--- src/rtl/fc_partial_sum_accumulator.sv ---
// Sums per-chunk ALU results for one neuron, saturates to SIZE, applies the activation, and queues outputs.
// Optional macro FC_ACC_RELU_EN selects ReLU; linear activation when it is undefined.
module fc_partial_sum_accumulator #(
  parameter int SIZE       = 16,
  parameter int PRECISION  = 11,
  parameter int ACC_GUARD  = 6,
  parameter int FIFO_DEPTH = 4,
  parameter int BEAT_W     = 8
) (
  input  logic              clk,
  input  logic              rst_n,
  input  logic              i_valid,
  input  logic [SIZE-1:0]   i_value,
  input  logic              i_last,
  output logic              o_ready,
  output logic              o_valid,
  output logic [SIZE-1:0]   o_value,
  input  logic              i_ready,
  output logic              o_busy,
  output logic [BEAT_W-1:0] o_beats,
  output logic              o_sat
);

  localparam int ACC_W = SIZE + ACC_GUARD;
  localparam int PTR_W = $clog2(FIFO_DEPTH);
  localparam int CNT_W = PTR_W + 1;
  localparam logic signed [SIZE-1:0]  OUT_MAX = {1'b0, {(SIZE-1){1'b1}}};
  localparam logic signed [SIZE-1:0]  OUT_MIN = {1'b1, {(SIZE-1){1'b0}}};
  localparam logic signed [ACC_W-1:0] SAT_MAX = {{ACC_GUARD{1'b0}}, OUT_MAX};
  localparam logic signed [ACC_W-1:0] SAT_MIN = {{ACC_GUARD{1'b1}}, OUT_MIN};

  if (PRECISION < 0 || PRECISION >= SIZE) begin : g_bad_precision
    $error("PRECISION must lie in [0, SIZE-1]");
  end
  if (FIFO_DEPTH < 2 || (FIFO_DEPTH & (FIFO_DEPTH - 1)) != 0) begin : g_bad_depth
    $error("FIFO_DEPTH must be a power of two >= 2");
  end

  typedef enum logic {IDLE, ACCUM} state_t;

  state_t                  state_reg, state_next;
  logic signed [ACC_W-1:0] acc_reg, acc_next;
  logic signed [ACC_W-1:0] ext_value, sum;
  logic [BEAT_W-1:0]       beats_reg, beats_next;
  logic                    sat_reg, sat_next;
  logic signed [SIZE-1:0]  clamped, result;
  logic                    clamp_hi, clamp_lo;
  logic                    accept, push, pop, fifo_full, fifo_empty;

  logic [PTR_W-1:0]        wr_ptr_reg, rd_ptr_reg;
  logic [CNT_W-1:0]        count_reg;
  logic [SIZE-1:0]         mem [FIFO_DEPTH];

  // Ready depends only on the registered count, so i_ready never reaches o_ready.
  assign fifo_full  = (count_reg == CNT_W'(FIFO_DEPTH));
  assign fifo_empty = (count_reg == '0);
  assign o_ready    = !fifo_full;
  assign accept     = i_valid && o_ready;
  assign push       = accept && i_last;
  assign pop        = !fifo_empty && i_ready;

  assign ext_value = {{ACC_GUARD{i_value[SIZE-1]}}, i_value};
  assign sum       = acc_reg + ext_value;
  assign clamp_hi  = (sum > SAT_MAX);
  assign clamp_lo  = (sum < SAT_MIN);

  always_comb begin
    clamped = sum[SIZE-1:0];
    if (clamp_hi) begin
      clamped = OUT_MAX;
    end else if (clamp_lo) begin
      clamped = OUT_MIN;
    end
  end

`ifdef FC_ACC_RELU_EN
  assign result = clamped[SIZE-1] ? '0 : clamped;
`else
  assign result = clamped;
`endif

  always_comb begin
    state_next = state_reg;
    acc_next   = acc_reg;
    beats_next = beats_reg;
    sat_next   = sat_reg;
    if (accept) begin
      if (i_last) begin
        state_next = IDLE;
        acc_next   = '0;
        beats_next = '0;
        if (clamp_hi || clamp_lo) begin
          sat_next = 1'b1;
        end
      end else begin
        state_next = ACCUM;
        acc_next   = sum;
        if (beats_reg != '1) begin
          beats_next = beats_reg + 1'b1;
        end
      end
    end
  end

  always_ff @(posedge clk) begin
    if (!rst_n) begin
      state_reg <= IDLE;
      acc_reg   <= '0;
      beats_reg <= '0;
      sat_reg   <= 1'b0;
    end else begin
      state_reg <= state_next;
      acc_reg   <= acc_next;
      beats_reg <= beats_next;
      sat_reg   <= sat_next;
    end
  end

  always_ff @(posedge clk) begin
    if (!rst_n) begin
      wr_ptr_reg <= '0;
      rd_ptr_reg <= '0;
      count_reg  <= '0;
    end else begin
      if (push) begin
        wr_ptr_reg <= wr_ptr_reg + 1'b1;
      end
      if (pop) begin
        rd_ptr_reg <= rd_ptr_reg + 1'b1;
      end
      count_reg <= count_reg + CNT_W'(push) - CNT_W'(pop);
    end
  end

  // Storage needs no reset; stale entries are unreachable once the pointers clear.
  always_ff @(posedge clk) begin
    if (push) begin
      mem[wr_ptr_reg] <= result;
    end
  end

  assign o_valid = !fifo_empty;
  assign o_value = fifo_empty ? '0 : mem[rd_ptr_reg];
  assign o_busy  = (state_reg == ACCUM);
  assign o_beats = beats_reg;
  assign o_sat   = sat_reg;

endmodule

--- config.mk ---
export PLATFORM = ihp-sg13g2
export DESIGN_NAME = fc_partial_sum_accumulator
export DESIGN_NICKNAME = d
export VERILOG_FILES = /design/src/rtl/fc_partial_sum_accumulator.sv
export SDC_FILE = /design/constraint.sdc
export NUM_CORES = 1
export LEC_CHECK = 0
export BUFFER_PORTS_ARGS = -buffer_cell sg13g2_buf_2
export CAP_MARGIN = 20
export CORE_MARGIN = 30
export CORE_UTILIZATION = 55
export CTS_CLUSTER_SIZE = 8
export DETAILED_ROUTE_END_ITERATION = 8
export PLACE_DENSITY_LB_ADDON = 0.12
export SLEW_MARGIN = 20
export SYNTH_ARGS = -nofsm -noshare
export SYNTH_HDL_FRONTEND = slang
export SYNTH_SLANG_ARGS = --single-unit
export TNS_END_PERCENT = 10
--- constraint.sdc ---
create_clock -name clk -period 8.56 [get_ports clk]
set_clock_uncertainty 0.15 [all_clocks]
set_input_delay 1.712 -clock clk [delete_from_list [all_inputs] [get_ports clk]]
set_output_delay 1.712 -clock clk [all_outputs]
set_load 0.1 [all_outputs]
; ---- Word-level counts from Yosys, hierarchy flattened
; Memories as Yosys holds them, arrays and structs flattened. A register that Yosys moved wholly into a read port is not among the register bits.
; Index checks and enable logic that the tools add are counted.
[classes]
n_addsub = 6
order_cmp = 2
n_eq_ne = 2
mux = 11
n_reduce_logical = 10
[op_table]
columns = operator, count
row1 = $mux W16, 3
row2 = $add A22 B16 Y22, 1
row3 = $gt A22 B16 Y1 const B, 1
row4 = $lt A22 B16 Y1 const B, 1
row5 = $mux W22, 1
row6 = $mux W8, 2
row7 = $add A8 B1 Y8 const B, 1
row8 = $ne A8 B8 Y1 const B, 1
row9 = $add A2 B1 Y2 const B, 2
row10 = $mux W2, 2
row11 = $add A3 B1 Y3, 1
row12 = $eq A3 B3 Y1 const B, 1
row13 = $logic_and A1 B1 Y1, 3
row14 = $logic_not A3 Y1, 1
row15 = $mux W1, 3
row16 = $reduce_and A3 Y1, 1
row17 = $sub A3 B1 Y3, 1
row18 = $logic_not A1 Y1, 2
row19 = $reduce_and A2 Y1, 1
row20 = $reduce_bool A2 Y1, 1
row21 = $logic_or A1 B1 Y1, 1
[totals]
reg_bits = 39
ram_bits = 64
input_bits = 21
out_inout_bits = 28
wordCells = 39
n_memories = 1
[memory_table]
columns = name, words, word_bits, read_ports, rd_ports_with_merged_regs, write_ports, line_no
row1 = mem, 4, 16, 1, 1, 1, 52  ; logic [SIZE-1:0] mem [FIFO_DEPTH];

; ---- Longest topological paths before layout
; Gate-level depths: netlist (run 1).
[logic_depth]
word_depth = 6
depth_mapped = 17
ltp_nobuf = 11

; ---- Least setup slack after synthesis (run 1)
; No wires, ideal clock.
[synth_path]
kind = input-to-reg
from = input i_value[8]
to = memory mem[2][10]
setup_time_ps = 120
arrival_ps = 3627
required_time_ps = 8290
slack_ps = 4663
cell_stages = 16
n_path_buf = 5
cell_sequence = buf_2 -> and2_1 -> nor4_1 -> nand4_1 -> and3_1 -> buf_8 -> a221oi_1 -> buf_4 -> or2_1 -> buf_4 -> mux2_2 -> xor2_1 -> a21oi_2 -> buf_8 -> and2_1 -> nand3b_1
[synth_between]
elab_chain_len = 4
word_cells_on_any_way = 5
cone_classes = 1 x add/sub / 2 x order compare / 2 x mux
[synth_rtl]
columns = element, line_no
row1 = from (decl), 13  ; input logic [SIZE-1:0] i_value,
row2 = $add A22 B16 Y22 (*), 63  ; assign sum = acc_reg + ext_value;
row3 = $lt A22 B16 Y1, 65  ; assign clamp_lo = (sum < SAT_MIN);
row4 = $mux W16, 71  ; end else if (clamp_lo) begin
row5 = $mux W16 (*), 69  ; if (clamp_hi) begin
row6 = to (decl), 52
; Mark *: on every way between the ends. The rest lies on a longest branch, timed or not.

; ---- Worst setup path in the final report (run 1)
[layout_path]
from = input i_value[7]
to = memory mem[2][11]
; Same word-level chain as after synthesis.

==> metrics.csv, run 1 <==
metric;value;unit
outcome;finished, violations left;
failing checks;fanout limit;
crit path max fanout;8;
post-CTS setup buffer count;0;
FF-to-FF path depth;12;
hpwl dp;17.5;mm
internal power;1150;µW
Synth area leader;dfrbpq_1;
wire per inst;24.5;µm
via count;5503;
synthesized flop and latch total;105;
DRC;0;
worst hold path type;reg2reg;
FF-to-FF Start;acc_reg[8];
list of most frequent post-synthesis cells;dfrbpq_1, nand2_1, o21ai_1;
non-filler cells, final;905;
Peak Freq;235;MHz
fin crit share;49.6;%
clk root buf;buf_8;
sequential share of power;55.3;%
well tap count;0;
Worst Tran Pin Value;0.421;ns
PostCTS Resize Cnt;0;
ratio of cells with drive above 1 in the final layout;9.72;%
WP data required;8.58;ns
max reg flops;64;
Relative slew margins;83.2;%
Leak;0.545;µW
CP Capture Type;flop;
top_reg_cell synth;dfrbpq_1;
setup TNS;0;ns
DRT Wirelength;22.2;mm
switching share of total power;21.8;%
switching power;319;µW
Min-Delay Endpoint;mem[2][8];
Hold Path Depth;2;
register area share after synthesis;43.2;%
htree depth;4;
CTS Hold Bufs;0;
ANT cells;0;
GRT overflow;0;
FP Rows;38;
Hold WS;0.133;ns
final hold vios;0;
gr usage total;6.95;%
vias in the first global route;5381;
Cells after Synth;752;
GPL Wtd Cong;0.492;
Via density;6.08;
class of the most critical setup path;in2reg;
clk slew on worst S/H paths;0.03;ns
Max clock buf depth;2;
Comb power frac;15.4;%
Ys Warns;1;
die width;207;µm
Peak VDD IR;1.30;mV
Worst path slowest cell;a221oi_1;
share of the synthesized area in the top cell type;43.2;%
Util after Layout;63.4;%
initial antenna violation count;0;
Seq. cell area;5140;µm²
area added between synthesis and finish;12.3;%
worst r2r dst;mem[2][11];
most used cell along the critical path;o21ai_1;
CTS tree;built;
Final min period;4.25;ns
CP peak stage delay;0.38;ns
CP Launch Type;input port;
synth top area cells;dfrbpq_1, o21ai_1, nand2_1;
clock buffer count from CTS;17;
DIE HEIGHT;207;µm
Cell Count Post-Placement;881;
largest net degree at the start of global routing;17;
net count reported at finish;921;
clock sink count;105;
Clk Latency, worst-skew pair;0.30;ns
top-count cell post-synth;dfrbpq_1;
first-pass GRT wire length;34.6;mm
Max Slew Vio Count;0;
flop2flop setup slack;5.51;ns
Iter 0 DRT Violations;262;
Die ar.;42900;µm²
worst hold start;mem[2][8];
PD cells;110;nW/µm²
core area;21100;µm²
arrival time of the worst setup path;4.27;ns
Synth Area per Inst;15.8;µm²
fillcell total;1133;
PortBufs;48;
# IOs;49;
Cell Chain, Critical Path;buf_2, buf_1, a22oi_1, nor4_1, o21ai_1, and3_1, a221oi_1, o21ai_1, a221oi_1, and4_1, a21o_1, buf_1, a21oi_2, o21ai_1;
Synth cell types;39;
Antenna Nets Post-Route;0;
max-fanout violation count;1;
final setup vio count;0;
Initial Util;56.5;%
max cap viols;0;
cell area after synthesis;11900;µm²
footprint of the multi-input gates;5800;µm²
Clock Power Share;29.3;%
drt first pass iters;4;
RSZ-0062 raised after global routing;no;
[layout by cell type (no fill, tap or decap)]
cell	instances
or3_1	3
and3_1	4
or4_2	1
tiehi	105
or2_2	1
a21oi_2	15
nand4_1	12
nor2_1	75
a21o_1	14
nand3b_1	7
a22oi_1	22
and4_2	3
nor2_2	1
o21ai_1	89
dfrbpq_1	105
nand2_1	95
inv_1	30
a21oi_1	32
mux4_1	16
nor2b_1	27
xnor2_1	23
or3_2	1
mux2_2	1
and2_1	13
nor3_1	12
a221oi_1	4
buf_1	45
buf_8	1
mux2_1	3
buf_16	16
nand3_1	31
and4_1	3
xor2_1	19
buf_2	48
nor4_1	9
or2_1	9
nand2b_1	10
[final cells by class]
class / instances / area share (%)
tie cells: 105 / 5.70
clock buffers: 17 / 5.60
inverters: 23 / 0.936
clock inverters: 7 / 0.285
flip-flops and latches: 105 / 38.5
repair buffers: 93 / 5.70
multi-input cells: 555 / 43.3
[power by group through the flow]
stage	Clock [µW]	Combinational [µW]	Sequential, µW
3_3_place_gp	0	219	815
3_5_place_dp	0	225	818
5_1_grt	452	248	818
4_1_cts	435	226	812
2_1_floorplan	0	193	806
6_report	430	226	812
[per-stage QoR]
| step | power [µW] | area, µm² | setup WS, ns |
|---|---|---|---|
| after global routing | 1520 | 13400 | 4.06 |
| after detailed placement | 1040 | 12600 | 4.02 |
| after CTS | 1470 | 13400 | 4.35 |
| final | 1470 | 13400 | 4.31 |
| after global placement | 1030 | 12600 | 4.14 |
| after floorplan | 999 | 12700 | 4.66 |
[layer usage]
metal | GRT usage [%] | routed length [µm] | vias up
Metal4 | 0.144 | 623 | 5
Metal3 | 10.6 | 9640 | 118
Metal5 | 0 | 7 | -
Metal1 | - | - | 2875
Metal2 | 17.8 | 11900 | 2505
[worst max-delay path by stage]
stage	from	slack, ns	cells after the start	endpoint
final	i_value[7]	4.31	14	mem[2][11]
after global routing	i_value[8]	4.06	13	mem[3][12]
after floorplan	i_value[8]	4.66	16	mem[2][10]
after CTS	i_value[8]	4.35	13	mem[3][12]
after detailed placement	i_value[8]	4.02	13	mem[3][12]
after global placement	i_value[8]	4.14	13	mem[3][12]
[critical path, delay by kind of cell]
kind / cells / cell delay [ns]
AO/OA/AOI/OAI: 8 / 1.53
buffers and inverters: 3 / 0.48
AND/OR/NAND/NOR: 3 / 0.55
[cell families (layout without fill, tap and decap cells)]
| kind of cell | Yosys count | after routing | synth area share (%) |
|---|---|---|---|
| flops | 105 | 105 | 43.2 |
| compound gates | 176 | 176 | 15.0 |
| simple gates | 317 | 317 | 22.8 |
| other cells | 1 | 105 | 0.0609 |
| buf+inv | 91 | 140 | 8.13 |
| mux | 20 | 20 | 5.74 |
| xor+xnor | 42 | 42 | 5.12 |
Note: power is estimated with default switching activity, not from simulation.
==> run 2, diff against run 1 <==
--- a/config.mk
+++ b/config.mk
@@ -5,6 +5,7 @@
 export SDC_FILE = /design/constraint.sdc
 export NUM_CORES = 1
 export LEC_CHECK = 0
+export ABC_AREA = 1
 export BUFFER_PORTS_ARGS = -buffer_cell sg13g2_buf_2
 export CAP_MARGIN = 20
 export CORE_MARGIN = 30
==> constraint.sdc (replaced) <==
create_clock -name clk -period 4.4 [get_ports clk]
set_clock_uncertainty 0.15 [all_clocks]
set_input_delay 0.88 -clock clk [delete_from_list [all_inputs] [get_ports clk]]
set_output_delay 0.88 -clock clk [all_outputs]
set_load 0.1 [all_outputs]
==> run 2 against run 1 <==
- the run still ends with fanout limit unresolved
- setup slack worse by 3.3 ns
- cell count is 9.1% higher
- register-to-register slack worse by 4.0 ns
- clock power up 94%
- die area is 4.9% lower
- first-iteration DRC count grew 11%
- utilization grew 1.9 points
- sequential share of layout area rose by 1.3 points
- cell area down 3.3%
- critical endpoint is now mem[0][7]
- highest routed layer is now Metal4
==> metrics.csv, run 2 <==
metric;value;unit
outcome;finished, violations left;
failing checks;fanout limit;
register area share after synthesis;46.4;%
cell area after synthesis;11100;µm²
ANT cells;0;
Clk Latency, worst-skew pair;0.29;ns
PD cells;282;nW/µm²
non-filler cells, final;987;
Clock Power Share;22.8;%
final hold vios;0;
first-pass GRT wire length;33.3;mm
list of most frequent post-synthesis cells;nand2_1, dfrbpq_1, a21oi_1;
DRC;0;
most used cell along the critical path;nand2_2;
gr usage total;6.80;%
CP peak stage delay;0.27;ns
setup TNS;0;ns
switching power;1150;µW
area added between synthesis and finish;16.6;%
DRT Wirelength;20.9;mm
Hold WS;0.138;ns
GRT overflow;0;
core area;19800;µm²
drt first pass iters;4;
RSZ-0062 raised after global routing;no;
Worst path slowest cell;buf_1;
worst hold path type;reg2reg;
Synth cell types;26;
Worst Tran Pin Value;0.511;ns
Antenna Nets Post-Route;0;
switching share of total power;31.4;%
top-count cell post-synth;nand2_1;
Leak;0.495;µW
PostCTS Resize Cnt;0;
internal power;2500;µW
clk slew on worst S/H paths;0.03;ns
Util after Layout;65.3;%
# IOs;49;
DRT Metal2 WL;11.5;mm
die width;202;µm
CP Launch Type;input port;
CTS Hold Bufs;0;
Routed Metal4 length;574;µm
net count reported at finish;1003;
share of the synthesized area in the top cell type;46.4;%
Relative slew margins;79.6;%
clock buffer count from CTS;17;
max reg flops;64;
flop2flop setup slack;1.48;ns
Via density;5.38;
wire per inst;21.2;µm
synthesized flop and latch total;105;
fin crit share;76.3;%
Final min period;3.36;ns
CP Capture Type;flop;
Synth area leader;dfrbpq_1;
Peak Freq;298;MHz
Die ar.;40800;µm²
fillcell total;1032;
top_reg_cell synth;dfrbpq_1;
FP Rows;37;
Cells after Synth;804;
PortBufs;48;
clk root buf;buf_8;
Iter 0 DRT Violations;291;
Ys Warns;1;
well tap count;0;
class of the most critical setup path;in2reg;
Max Slew Vio Count;0;
CTS tree;built;
sequential share of power;47.4;%
initial antenna violation count;0;
vias in the first global route;5304;
largest net degree at the start of global routing;17;
Cell Count Post-Placement;963;
Max clock buf depth;2;
most frequent cells in the layout;nand2_1, dfrbpq_1, tiehi;
ratio of cells with drive above 1 in the final layout;11.8;%
DIE HEIGHT;202;µm
crit path max fanout;8;
GPL Wtd Cong;0.511;
final setup vio count;0;
post-CTS setup buffer count;0;
Comb power frac;29.7;%
commonest non-fill, non-tap cell in the layout;nand2_1;
Initial Util;56.0;%
hpwl dp;16.5;mm
clock sink count;105;
WP data required;4.43;ns
synth top area cells;dfrbpq_1, nand2_1, a21oi_1;
max-fanout violation count;1;
DR WL Metal3;8.84;mm
via count;5306;
max cap viols;0;
htree depth;4;
arrival time of the worst setup path;3.39;ns
Synth Area per Inst;13.8;µm²
Peak VDD IR;11.8;mV
## run 2: cell types whose count changed in the layout (fill, tap and decap cells not counted), sizes merged, moves of 19 or more
cell | before | now
a21oi | 47 | 71
a22oi | 22 | 3
inv | 30 | 74
nand2 | 95 | 313
nand2b | 10 | 37
nor2 | 76 | 42
o21ai | 89 | 31
## run 2: per-layer routing
layer / vias to the layer above / share of wire [%] / global-route usage, %
Metal5: - / 0 / 0
Metal4: 0 / 2.7 / 0.0637
Metal3: 106 / 42 / 10.4
Metal2: 2367 / 55 / 17.5
Metal1: 2833 / - / -
## run 2: final timing paths
path / startpoint / endpoint / depth (start not counted)
setup reg to reg: acc_reg[0] / mem[0][7] / 31
setup / recovery: i_value[0] / mem[0][7] / 32
hold / removal: mem[0][10] / mem[0][10] / 2
hold reg to reg: mem[0][10] / mem[0][10] / 2
## run 2: per-stage QoR
stage / area [µm²] / worst slack, ns / power, µW
4_1_cts: 12900 / 1.04 / 3680
3_3_place_gp: 12100 / 0.812 / 2800
3_5_place_dp: 12100 / 0.735 / 2830
2_1_floorplan: 11800 / 1.35 / 2600
6_report: 12900 / 1.04 / 3650
5_1_grt: 12900 / 0.721 / 3820
## run 2: critical path, delay by kind of cell
| kind | cells | cell delay, ns |
|---|---|---|
| compound gates | 1 | 0.16 |
| xor+xnor | 1 | 0.16 |
| buf+inv | 3 | 0.51 |
| simple gates | 27 | 1.69 |
## run 2: cell type report
| cell class | count | area (µm²) | share of cell area [%] |
|---|---|---|---|
| clock buffers | 17 | 749 | 5.79 |
| clock inverters | 7 | 38.1 | 0.295 |
| inverters | 67 | 365 | 2.82 |
| multi-input cells | 594 | 5120 | 39.6 |
| flip-flops and latches | 105 | 5140 | 39.8 |
| tie cells | 105 | 762 | 5.89 |
| repair buffers | 92 | 755 | 5.84 |
## run 2: logic make-up (layout without fill, tap and decap cells)
logic type	count (synthesis)	count (layout)	share of synthesized area, %
DFF	105	105	46.4
buffers and inverters	104	183	7.42
xor gates and xnor gates	34	34	4.45
other	1	105	0.0654
and+or+nand+nor	454	454	33.0
AOI/OAI and AO/OA	106	106	8.75
## run 2: power groups by stage
stage | Sequential [µW] | Combinational, µW | Clock (µW)
global placement | 1740 | 1060 | 0
finish | 1730 | 1090 | 834
floorplan | 1730 | 868 | 0
detailed placement | 1740 | 1090 | 0
CTS | 1730 | 1090 | 848
global route | 1750 | 1180 | 881
